$ cat src/rtl/lsu_stage.sv
// Load/store unit between EX/MEM and MEM/WB: request/grant/response bus, lane steering, precise exceptions.
// Optional bus timeout (exception cause 2) is enabled by defining LSU_TIMEOUT_EN.
module lsu_stage #(
  parameter int unsigned ADDR_W         = 32,
  parameter int unsigned TIMEOUT_CYCLES = 64
) (
  input  logic              clk,
  input  logic              rst,
  input  logic              ex_valid,
  output logic              ex_ready,
  input  logic              ex_mem_read,
  input  logic              ex_mem_write,
  input  logic [2:0]        ex_funct3,
  input  logic [ADDR_W-1:0] ex_addr,
  input  logic [31:0]       ex_wdata,
  input  logic [31:0]       ex_alu_result,
  input  logic [4:0]        ex_rd,
  input  logic              ex_reg_write,
  output logic              wb_valid,
  output logic [4:0]        wb_rd,
  output logic              wb_reg_write,
  output logic [31:0]       wb_data,
  output logic              bus_req,
  output logic              bus_we,
  output logic [ADDR_W-1:0] bus_addr,
  output logic [3:0]        bus_be,
  output logic [31:0]       bus_wdata,
  input  logic              bus_gnt,
  input  logic              bus_rvalid,
  input  logic [31:0]       bus_rdata,
  output logic              exc_valid,
  output logic [1:0]        exc_cause
);

  typedef enum logic [1:0] {S_IDLE, S_REQ, S_RESP} state_t;

  state_t      r_state, w_state_nxt;
  logic        r_is_load;
  logic [2:0]  r_funct3;
  logic [1:0]  r_lane;
  logic [4:0]  r_rd;
  logic        r_reg_write;

  logic        w_accept, w_is_mem, w_illegal, w_misal, w_exc, w_timeout;
  logic [1:0]  w_cause;
  logic [3:0]  w_be;
  logic [31:0] w_wdata, w_shift, w_load;

  assign ex_ready = (r_state == S_IDLE);
  assign w_accept = ex_valid && ex_ready;
  assign w_is_mem = ex_mem_read || ex_mem_write;

  always_comb begin
    w_illegal = 1'b0;
    if (ex_mem_read && ex_mem_write) begin
      w_illegal = 1'b1;
    end else if (ex_mem_read) begin
      case (ex_funct3)
        3'b000, 3'b001, 3'b010, 3'b100, 3'b101: w_illegal = 1'b0;
        default:                                w_illegal = 1'b1;
      endcase
    end else if (ex_mem_write) begin
      w_illegal = (ex_funct3 != 3'b000) && (ex_funct3 != 3'b001) && (ex_funct3 != 3'b010);
    end
    w_misal = !w_illegal &&
              (((ex_funct3[1:0] == 2'b01) && ex_addr[0]) ||
               ((ex_funct3[1:0] == 2'b10) && (ex_addr[1:0] != 2'b00)));
    w_exc   = w_is_mem && (w_illegal || w_misal);
    w_cause = w_illegal ? 2'd3 : (ex_mem_read ? 2'd0 : 2'd1);
  end

  always_comb begin
    w_be    = 4'b1111;
    w_wdata = ex_wdata;
    case (ex_funct3[1:0])
      2'b00: begin
        w_be    = 4'b0001 << ex_addr[1:0];
        w_wdata = {4{ex_wdata[7:0]}};
      end
      2'b01: begin
        w_be    = 4'b0011 << ex_addr[1:0];
        w_wdata = {2{ex_wdata[15:0]}};
      end
      default: ;
    endcase
  end

  // Byte lanes shift by the full offset; halfword lanes only by offset bit 1.
  always_comb begin
    w_shift = bus_rdata >> {r_lane, 3'b000};
    w_load  = bus_rdata;
    case (r_funct3)
      3'b000:  w_load = {{24{w_shift[7]}}, w_shift[7:0]};
      3'b100:  w_load = {24'd0, w_shift[7:0]};
      3'b001:  w_load = r_lane[1] ? {{16{bus_rdata[31]}}, bus_rdata[31:16]}
                                  : {{16{bus_rdata[15]}}, bus_rdata[15:0]};
      3'b101:  w_load = r_lane[1] ? {16'd0, bus_rdata[31:16]} : {16'd0, bus_rdata[15:0]};
      default: w_load = bus_rdata;
    endcase
  end

`ifdef LSU_TIMEOUT_EN
  localparam int unsigned CW = (TIMEOUT_CYCLES > 1) ? $clog2(TIMEOUT_CYCLES) : 1;
  localparam logic [CW-1:0] TO_LAST = CW'(TIMEOUT_CYCLES - 1);
  logic [CW-1:0] r_cnt;

  always_ff @(posedge clk) begin
    if (rst || r_state == S_IDLE) r_cnt <= '0;
    else                          r_cnt <= r_cnt + 1'b1;
  end

  assign w_timeout = (r_state != S_IDLE) && (r_cnt == TO_LAST);
`else
  assign w_timeout = 1'b0;
`endif

  always_ff @(posedge clk) begin
    if (rst) r_state <= S_IDLE;
    else     r_state <= w_state_nxt;
  end

  // A grant or response in the final timeout cycle completes normally.
  always_comb begin
    w_state_nxt = r_state;
    case (r_state)
      S_IDLE: if (w_accept && w_is_mem && !w_exc) w_state_nxt = S_REQ;
      S_REQ: begin
        if (bus_gnt)        w_state_nxt = r_is_load ? S_RESP : S_IDLE;
        else if (w_timeout) w_state_nxt = S_IDLE;
      end
      S_RESP: if (bus_rvalid || w_timeout) w_state_nxt = S_IDLE;
      default: w_state_nxt = S_IDLE;
    endcase
  end

  always_ff @(posedge clk) begin
    if (rst) begin
      wb_valid     <= 1'b0;
      wb_rd        <= '0;
      wb_reg_write <= 1'b0;
      wb_data      <= '0;
      exc_valid    <= 1'b0;
      exc_cause    <= '0;
      bus_req      <= 1'b0;
      bus_we       <= 1'b0;
      bus_addr     <= '0;
      bus_be       <= '0;
      bus_wdata    <= '0;
      r_is_load    <= 1'b0;
      r_funct3     <= '0;
      r_lane       <= '0;
      r_rd         <= '0;
      r_reg_write  <= 1'b0;
    end else begin
      wb_valid  <= 1'b0;
      exc_valid <= 1'b0;
      case (r_state)
        S_IDLE: if (w_accept) begin
          if (!w_is_mem) begin
            wb_valid     <= 1'b1;
            wb_data      <= ex_alu_result;
            wb_rd        <= ex_rd;
            wb_reg_write <= ex_reg_write;
          end else if (w_exc) begin
            wb_valid     <= 1'b1;
            exc_valid    <= 1'b1;
            exc_cause    <= w_cause;
            wb_rd        <= ex_rd;
            wb_reg_write <= 1'b0;
          end else begin
            bus_req     <= 1'b1;
            bus_we      <= ex_mem_write;
            bus_addr    <= {ex_addr[ADDR_W-1:2], 2'b00};
            bus_be      <= w_be;
            bus_wdata   <= w_wdata;
            r_is_load   <= ex_mem_read;
            r_funct3    <= ex_funct3;
            r_lane      <= ex_addr[1:0];
            r_rd        <= ex_rd;
            r_reg_write <= ex_reg_write;
          end
        end
        S_REQ: begin
          if (bus_gnt) begin
            bus_req <= 1'b0;
            if (!r_is_load) begin
              wb_valid     <= 1'b1;
              wb_rd        <= r_rd;
              wb_reg_write <= 1'b0;
            end
          end else if (w_timeout) begin
            bus_req      <= 1'b0;
            wb_valid     <= 1'b1;
            exc_valid    <= 1'b1;
            exc_cause    <= 2'd2;
            wb_rd        <= r_rd;
            wb_reg_write <= 1'b0;
          end
        end
        S_RESP: begin
          if (bus_rvalid) begin
            wb_valid     <= 1'b1;
            wb_data      <= w_load;
            wb_rd        <= r_rd;
            wb_reg_write <= r_reg_write;
          end else if (w_timeout) begin
            wb_valid     <= 1'b1;
            exc_valid    <= 1'b1;
            exc_cause    <= 2'd2;
            wb_rd        <= r_rd;
            wb_reg_write <= 1'b0;
          end
        end
        default: ;
      endcase
    end
  end

endmodule

$ cat config.mk
export PLATFORM = ihp-sg13g2
export DESIGN_NAME = lsu_stage
export DESIGN_NICKNAME = d
export VERILOG_FILES = /design/src/rtl/lsu_stage.sv
export SDC_FILE = /design/constraint.sdc
export NUM_CORES = 1
export LEC_CHECK = 0
export BUFFER_PORTS_ARGS = -buffer_cell sg13g2_buf_2
export CAP_MARGIN = 40
export CORE_UTILIZATION = 30
export CTS_BUF_LIST = sg13g2_buf_16
export DETAILED_ROUTE_END_ITERATION = 8
export GPL_TIMING_DRIVEN = 0
export PLACE_DENSITY = 0.51
export SLEW_MARGIN = 20
export SYNTH_ARGS = -nofsm -noshare
export SYNTH_HDL_FRONTEND = slang
export SYNTH_SLANG_ARGS = --single-unit
$ cat constraint.sdc
create_clock -name clk -period 1.6 [get_ports clk]
set_clock_uncertainty 0.2 [all_clocks]
set_input_delay 0.08 -clock clk [delete_from_list [all_inputs] [get_ports clk]]
set_output_delay 0.08 -clock clk [all_outputs]
set_load 0.02 [all_outputs]
# Yosys cells after proc, flatten, opt, wreduce, memory -nomap -nowiden
# Cells that the tools add are included.
op_classes:
  muxes: 46
  div_mod_pow: 0
  n_shift: 3
  n_addsub: 0
  magnitude_cmp: 0
  eq_ne: 22
  n_bitwise: 4
  mul: 0
  n_reduce_logical: 32
op_table:
  columns: ["cell", "n"]
  rows:
  - ["32-bit 2-to-1 mux", 4]
  - ["32-bit one-hot mux with 2 select lines", 2]
  - ["32-bit one-hot mux with 4 select lines", 1]
  - ["32-bit by 5-bit right shift with 8-bit output", 1]
  - ["5-bit 2-to-1 mux", 6]
  - ["1-bit 2-to-1 mux", 21]
  - ["16-bit 2-to-1 mux", 1]
  - ["5-bit one-hot mux with 3 select lines", 1]
  - ["3-bit == test, second input constant", 4]
  - ["4-bit AND reduction", 3]
  - ["1-bit logical AND", 10]
  - ["2-bit 2-to-1 mux", 5]
  - ["2-bit != test, second input constant", 5]
  - ["4-bit one-hot mux with 2 select lines", 1]
  - ["3-bit by 1-bit == test with 1-bit output, second input constant", 2]
  - ["3-bit logical NOT", 2]
  - ["2-bit by 1-bit != test with 1-bit output, second input constant", 3]
  - ["3-bit by 2-bit != test with 1-bit output, second input constant", 2]
  - ["1-bit one-hot mux with 3 select lines", 2]
  - ["2-bit one-hot mux with 3 select lines", 1]
  - ["6-bit AND reduction", 1]
  - ["2-bit nonzero test", 3]
  - ["3-bit nonzero test", 2]
  - ["5-bit AND reduction", 1]
  - ["other kinds (14)", 23]
word_totals:
  in_bits: 144
  latchBits: 0
  rom_bits: 0
  regBits: 124
  out_inout_bits: 113
  word_cells: 124
  ramBits: 0
  n_memories: 0

# Depth between registers and ports, before layout
# Gate-level depths: netlist (run 1).
depth:
  ltp_word: 14
  depth_mapped: 9
  depth_no_buf: 5

# Least setup slack after synthesis (run 1)
# No wires, ideal clock.
synth_timing:
  path_kind: "reg2reg"
  start: "register r_state[1]"
  end: "register r_is_load"
  n_path_buf: 3
  arrival_time_ns: 1.030
  period_less_slack_ns: 1.349
  path_slack_ns: 0.251
  setup_time_ns: 0.119
  stages_incl_launch_ff: 9
  required_ns: 1.281
  path_cell_list: "dfrbpq_1 -> buf_4 -> nor2_2 -> and3_1 -> and4_1 -> buf_8 -> buf_8 -> nand2_1 -> nor2b_1"
synth_via:
  elab_chain_len: 3
synth_rtl:
  columns: ["item", "line_no", "text"]
  rows:
  - ["from (decl)", "37", "state_t r_state, w_state_nxt;"]
  - ["from (signal assigned)", "119", "else r_state <= w_state_nxt;"]
  - ["2-bit logical NOT (*)", "49", "assign ex_ready = (r_state == S_IDLE);"]
  - ["net ex_ready", "10", "output logic ex_ready,"]
  - ["1-bit logical AND", "50", "assign w_accept = ex_valid && ex_ready;"]
  - ["4-bit AND reduction (no source line) (*)", null, null]
  - ["to (signal assigned)", "176", "r_is_load <= ex_mem_read;"]
  - ["to (decl)", "38", "logic r_is_load;"]
# Mark *: on every way through the listed nets, which the timed path passes. The rest lies on a longest branch.
# A chain may end at the register's enable or synchronous reset.

# Final worst setup path (run 1)
layout_timing:
  start: "input port ex_addr[0]"
  end: "register bus_addr[13]"
layout_via:
  elab_chain_len: 8
  word_cells_on_any_way: 9
  cone_classes: "1 x bitwise; 8 x reduce/logical"
layout_rtl:
  columns: ["item", "line_no", "text"]
  rows:
  - ["from (decl)", "14", "input logic [ADDR_W-1:0] ex_addr,"]
  - ["2-bit nonzero test", "67", "((ex_funct3[1:0] == 2'b10) && (ex_addr[1:0] != 2'b00)));"]
  - ["1-bit logical AND", "67", null]
  - ["1-bit logical OR (*)", "66", "(((ex_funct3[1:0] == 2'b01) && ex_addr[0]) ||"]
  - ["1-bit logical AND (*)", "65", "w_misal = !w_illegal &&"]
  - ["1-bit logical OR (*)", "68", "w_exc = w_is_mem && (w_illegal || w_misal);"]
  - ["1-bit logical AND (*)", "68", null]
  - ["1-bit inverter (no source line) (*)", null, null]
  - ["4-bit AND reduction (no source line) (*)", null, null]
  - ["to (signal assigned)", "173", "bus_addr <= {ex_addr[ADDR_W-1:2], 2'b00};"]
  - ["to (decl)", "25", "output logic [ADDR_W-1:0] bus_addr,"]
# Mark *: on every way between the ends. The rest lies on a longest branch, timed or not.

==> flow_summary.yaml, run 1 <==
logic_synthesis:
  yosysMostFrequentCell: "nand2_1"
  ys_warn_count: 1
  avgSynthCellArea_sq_um: 15.3
  seq_area_frac_synth_pct: 47.0
  synthCells: 846
  yosysUniqueCellTypes: 35
  synth.top_cell.area_share_pct: 47.0
  syn-cell-area_sq_mm: 0.0129
  ys.flop_type: "dfrbpq_1"
  yosys-top-cells-area: "dfrbpq_1 (47%), nand2_1 (8.4%), a21oi_1 (6.7%), nor2_1 (4.9%), mux2_1 (4.2%)"
  ys_seq_elements: 124
  synth_common_cells: "nand2_1 (149), dfrbpq_1 (124), a21oi_1 (96)"
  post-synth-top-area-cell: "dfrbpq_1"
critical_path:
  reg2reg_depth: 10
  worstPathMaxFanout: 8
  timing.rr.end: "wb_data[26]$_SDFFE_PP0P_"
  crit-reg2reg-launch: "r_state[1]$_SDFFE_PP0P_"
  end_kind: "flop"
  cp-start-kind: "primary input"
  critPathRequiredTime_ns: 1.56
  path_class: "in2reg"
  reg2reg_setup_slack_ns: 0.06
  arrival_ns: 1.54
global_routing:
  grt_max_degree: 17
  track_usage_pct: 9.90
  grt_pass1_vias: 8680
  grt_antenna_before_repair: 0
  gr-total-overflow: 0
  grt_pass1_wl_um: 64900
timing:
  max_freq_mhz: 632
  min_period_ns: 1.58
  final_max_slew_viol_count: 0
  hold_viol: 0
  drv_fanout: 1
  slew_headroom_pct: 89.1
  worst_pin_slew_ns: 0.274
  setup_violations: 0
  finalCritPeriodShare_pct: 98.9
  whs_ns: 0.0129
clock_tree:
  cts_sinks: 124
  cts-root-buf: "buf_16"
  cts_buffers: 49
  cts_tree: "built"
  clk_pin_slew_ns: 0.02
  clockBufferDepth: 3
  clk_latency_ns: 0.28
  htreeDepth: 5
run:
  drv_cap: 0
placement:
  gp_congestion: 0.565
  dp.cells: 1285
  hpwlAfterDp_um: 34200
  dpl_cell_area_sq_mm: 0.0166
  io_buffers: 248
drt:
  topRoutingLayerUsed: "Metal4"
  vias_per_cell: 5.42
  first_iter_violations: 404
  wirelength_metal2_um: 22700
  wl_um: 44700
  route.metal3.wl_um: 20700
  drtAntennaViolNets: 0
  drt_first_pass_iters: 5
  drc: 0
  dr_wl_metal4_um: 1330
  wl_per_cell_um: 29.8
  vias: 8134
cells_and_area:
  layout-drive-gt1-share_pct: 25.7
  n_fill_cell: 2481
  fin_nets: 1642
  finalNonFillerCells: 1500
  final_area_sq_mm: 0.0217
  area_growth_pct: 67.8
  antennaDiodeCount: 0
floorplanning:
  rows: 54
  die-height_um: 243
  start_util_pct: 30.6
  n_tap_cell: 0
  die_area_sq_mm: 0.0589
  ios: 257
  core-area_sq_mm: 0.0423
  die_w_um: 243
power:
  powerDensity_mw_per_mm2: 534
  p_int_mw: 9.43
  switching_share_pct: 18.6
  vdd.ir_drop.worst_mv: 9.30
  switching_power_mw: 2.15
  seqPwrFrac_pct: 38.3
  clkPwrFrac_pct: 51.3
  total_power_mw: 11.6
  comb_power_share_pct: 10.4
  leakage_nw: 1460
run_status:
  violations: "fanout limit"
  status: "complete, but fails checks"
worst_hold_path:
  hp-start: "ex_funct3[0]"
  min_path_cells: 5
  hold_end: "bus_be[2]$_SDFFE_PP0P_"
  hold_path.class: "in2reg"
## cells by family (layout without fill, tap and decap cells)
logic type / Yosys count / count (layout) / share of synthesized area [%]
AO/OA/AOI/OAI: 190 / 190 / 14.5
XOR/XNOR: 2 / 2 / 0.224
buffers and inverters: 88 / 618 / 7.01
flip-flops: 124 / 124 / 47.0
multiplexers: 30 / 30 / 4.21
other: 2 / 126 / 0.112
AND/OR/NAND/NOR: 410 / 410 / 26.9
## flip-flops by register name, summed over array words and instances, names as in the netlist
signal        cells
bus_wdata        32
wb_data          32
bus_addr         30
r_rd              5
wb_rd             5
bus_be            4
r_funct3          3
exc_cause         2
r_lane            2
r_state           2
bus_req           1
bus_we            1
exc_valid         1
r_is_load         1
r_reg_write       1
wb_reg_write      1
wb_valid          1
## stage by stage
stage	worst slack, ns	setup TNS (ns)	utilization (%)
floorplan	0.251	0	-
global placement	0.0476	0	38.0
detailed placement	-0.429	-19.11	39.2
CTS	0.00146	0	50.5
global route	-0.00205	-0.00351	51.3
finish	0.0171	0	51.3
## critical path, cell delays in order
cell and delay (ns):
dlygate4sd3_1 0.39, buf_2 0.12, a22oi_1 0.20, nand4_1 0.16, buf_4 0.12, buf_1 0.07, buf_2 0.09, buf_1 0.17
nand2_1 0.07, a21oi_1 0.07
## cell type report
class / instances / area [sq um] / area share, %
sequential: 124 / 6080 / 28.0
clock buffer: 49 / 2220 / 10.2
timing repair buffer: 477 / 5480 / 25.2
inverter: 9 / 50.8 / 0.234
tie: 126 / 914 / 4.21
clock inverter: 4 / 21.8 / 0.100
multi-input combinational: 632 / 6000 / 27.6
buffer: 79 / 949 / 4.37
## worst max-delay path by stage
stage | end | start | slack (ns)
floorplan | r_is_load$_SDFFE_PP0P_ | r_state[1]$_SDFFE_PP0P_ | 0.25
global placement | wb_rd[1]$_SDFFE_PP0P_ | r_state[0]$_SDFFE_PP0P_ | 0.05
detailed placement | wb_reg_write$_SDFFE_PP0P_ | r_state[1]$_SDFFE_PP0P_ | -0.43
CTS | bus_wdata[4]$_SDFFE_PP0P_ | r_state[1]$_SDFFE_PP0P_ | 0.001
global route | bus_wdata[14]$_SDFFE_PP0P_ | ex_addr[1] | -0.002
finish | bus_addr[13]$_SDFFE_PP0P_ | ex_addr[0] | 0.02
## routing by layer
| layer | global-route usage [%] | up-vias |
|---|---|---|
| Metal1 | - | 4192 |
| Metal2 | 23.6 | 3763 |
| Metal3 | 16.4 | 179 |
| Metal4 | 0.222 | 0 |
| Metal5 | 0 | - |
## power groups by stage
stage          Sequential, mW  Clock, mW  Combinational [mW]
3_3_place_gp             4.47          0               0.876
6_report                 4.44       5.94                1.20
3_5_place_dp             4.47          0               0.921
4_1_cts                  4.44       6.00                1.17
5_1_grt                  4.45       6.17                1.30
2_1_floorplan            4.53          0               0.422
## timing repair
action	4_1_cts	5_1_grt
hold buffers	143	1
gates resized for setup	37	45
setup endpoints to repair	112	106
pin swaps	3	9
endpoints found under the hold margin	122	1
setup buffers	10	9
## cell usage in the layout (no fill, tap or decap), types with 30 or more instances in the layout
master	count
buf_16	49
nor3_1	40
mux2_1	30
buf_2	275
nand2_1	149
a21oi_1	96
dfrbpq_1	123
dlygate4sd3_1	142
tiehi	124
nor2_1	84
buf_1	91
o21ai_1	49
Power figures use the tool's default switching activity.
==> run 2: changes to the inputs <==
- SETUP_SLACK_MARGIN: unset -> 0.15
==> flow_summary.yaml, run 2 (same netlist as run 1, synthesis figures left out) <==
global_routing:
  grt_pass1_wl_um: 65800
  grt_pass1_vias: 8753
  grt_max_degree: 17
  grt_antenna_before_repair: 0
  track_usage_pct: 10.0
  gr-total-overflow: 0
timing:
  rsz0062_at_grt: "yes"
  slew_headroom_pct: 87.8
  worst_pin_slew_ns: 0.306
  finalCritPeriodShare_pct: 94.7
  final.setup.tns_ns: 0
  min_period_ns: 1.52
  max_freq_mhz: 660
  setup_violations: 0
  hold_viol: 0
  final_max_slew_viol_count: 0
  drv_fanout: 1
  whs_ns: 0.0161
  fin_ws_ns: 0.0840
cells_and_area:
  final_cell_mix: "buf_2 (269), dlygate4sd3_1 (143), tiehi (124)"
  top_regs: "bus_wdata (32), wb_data (32), bus_addr (30)"
  area_growth_pct: 89.7
  n_fill_cell: 2213
  layout_commonest_cell: "buf_2"
  fin_util_pct: 58.0
  final_area_sq_mm: 0.0245
  antennaDiodeCount: 0
  layout-drive-gt1-share_pct: 38.5
  fin_nets: 1691
floorplanning:
  die_area_sq_mm: 0.0589
  core-area_sq_mm: 0.0423
  ios: 257
  die-height_um: 243
  n_tap_cell: 0
  rows: 54
  die_w_um: 243
  start_util_pct: 30.6
critical_path:
  crit-reg2reg-launch: "r_state[1]$_SDFFE_PP0P_"
  critPathRequiredTime_ns: 1.56
  timing.rr.end: "bus_be[0]$_SDFFE_PP0P_"
  reg2reg_depth: 12
  arrival_ns: 1.48
  reg2reg_setup_slack_ns: 0.08
  end_kind: "flop"
  path_class: "reg2reg"
  worstPathMaxFanout: 8
  cp-start-kind: "flop"
worst_hold_path:
  min_path_cells: 5
  hold_end: "bus_be[2]$_SDFFE_PP0P_"
  hold_path.class: "in2reg"
  hp-start: "ex_funct3[0]"
placement:
  dp_slack_ns: -0.429
  hpwlAfterDp_um: 34200
  gp_congestion: 0.565
  dpl_cell_area_sq_mm: 0.0166
  io_buffers: 248
clock_tree:
  cts-root-buf: "buf_16"
  cts_buffers: 49
  clk_pin_slew_ns: 0.02
  cts_sinks: 124
  htreeDepth: 5
  clk_latency_ns: 0.29
  cts_tree: "built"
  clockBufferDepth: 3
power:
  powerDensity_mw_per_mm2: 486
  leakage_nw: 1370
  vdd.ir_drop.worst_mv: 12.8
drt:
  wl_um: 47000
  drt_first_pass_iters: 5
  wl_per_cell_um: 30.3
  drc: 0
  first_iter_violations: 460
  drtAntennaViolNets: 0
  vias_per_cell: 5.47
  vias: 8469
run:
  drv_cap: 0
run_status:
  status: "complete, but fails checks"
  violations: "fanout limit"
==> run 2: where the power goes <==
group	switching, mW	internal, mW
Clock	1.52	4.43
Sequential	0.0542	4.39
Combinational	0.697	0.824
Total	2.27	9.65
==> run 2: worst max path at each step <==
stage,start,endpoint,slack [ns],depth (start not counted)
5_1_grt,r_funct3[1]$_SDFFE_PP0P_,wb_data[7]$_SDFFE_PP0P_,0.01,13
6_report,r_state[1]$_SDFFE_PP0P_,bus_be[0]$_SDFFE_PP0P_,0.08,12
4_1_cts,r_state[1]$_SDFFE_PP0P_,wb_reg_write$_SDFFE_PP0P_,0.11,12
2_1_floorplan,r_state[1]$_SDFFE_PP0P_,r_is_load$_SDFFE_PP0P_,0.25,8
3_3_place_gp,r_state[0]$_SDFFE_PP0P_,wb_rd[1]$_SDFFE_PP0P_,0.05,6
3_5_place_dp,r_state[1]$_SDFFE_PP0P_,wb_reg_write$_SDFFE_PP0P_,-0.43,12
==> run 2: routing by layer <==
layer | vias up | global-route usage [%] | wire length [um]
Metal5 | - | 0 | 17
Metal4 | 8 | 0.185 | 1770
Metal3 | 263 | 16.6 | 21300
Metal2 | 3897 | 24.1 | 23900
Metal1 | 4301 | - | -
==> run 2: final cells by class <==
type	instances	area, sq um	share of cell area, %
plain buffers	79	1520	6.17
clock buffers	49	2220	9.06
clock inverters	4	21.8	0.0887
inverters	9	50.8	0.207
multi-input cells	632	6870	28.0
flip-flops and latches	124	6080	24.8
tie cells	126	914	3.73
repair buffers	526	6860	28.0
==> run 2: through the flow <==
stage | cells | total power [mW]
after detailed placement | 1285 | 5.39
after CTS | 1509 | 11.7
after floorplan | 970 | 4.95
after global routing | 1549 | 12.3
final | 1549 | 11.9
after global placement | 1218 | 5.34
==> run 2: timing repair <==
item / CTS / global route
pin swaps: 22 / 91
gates resized for setup: 144 / 246
endpoints found under the setup margin: 120 / 108
endpoints found under the hold margin: 122 / 1
setup buffers: 27 / 39
hold buffers: 144 / 1
==> run 2: worst max-delay path: stages, from the launching register on <==
cell and delay (ns):
dfrbpq_1 0.17, buf_8 0.08, buf_16 0.07, nor2_2 0.07
and3_1 0.15, nand4_1 0.12, buf_4 0.14, buf_8 0.09
buf_16 0.07, buf_16 0.07, buf_16 0.08, nor2_2 0.05
nor3_2 0.04
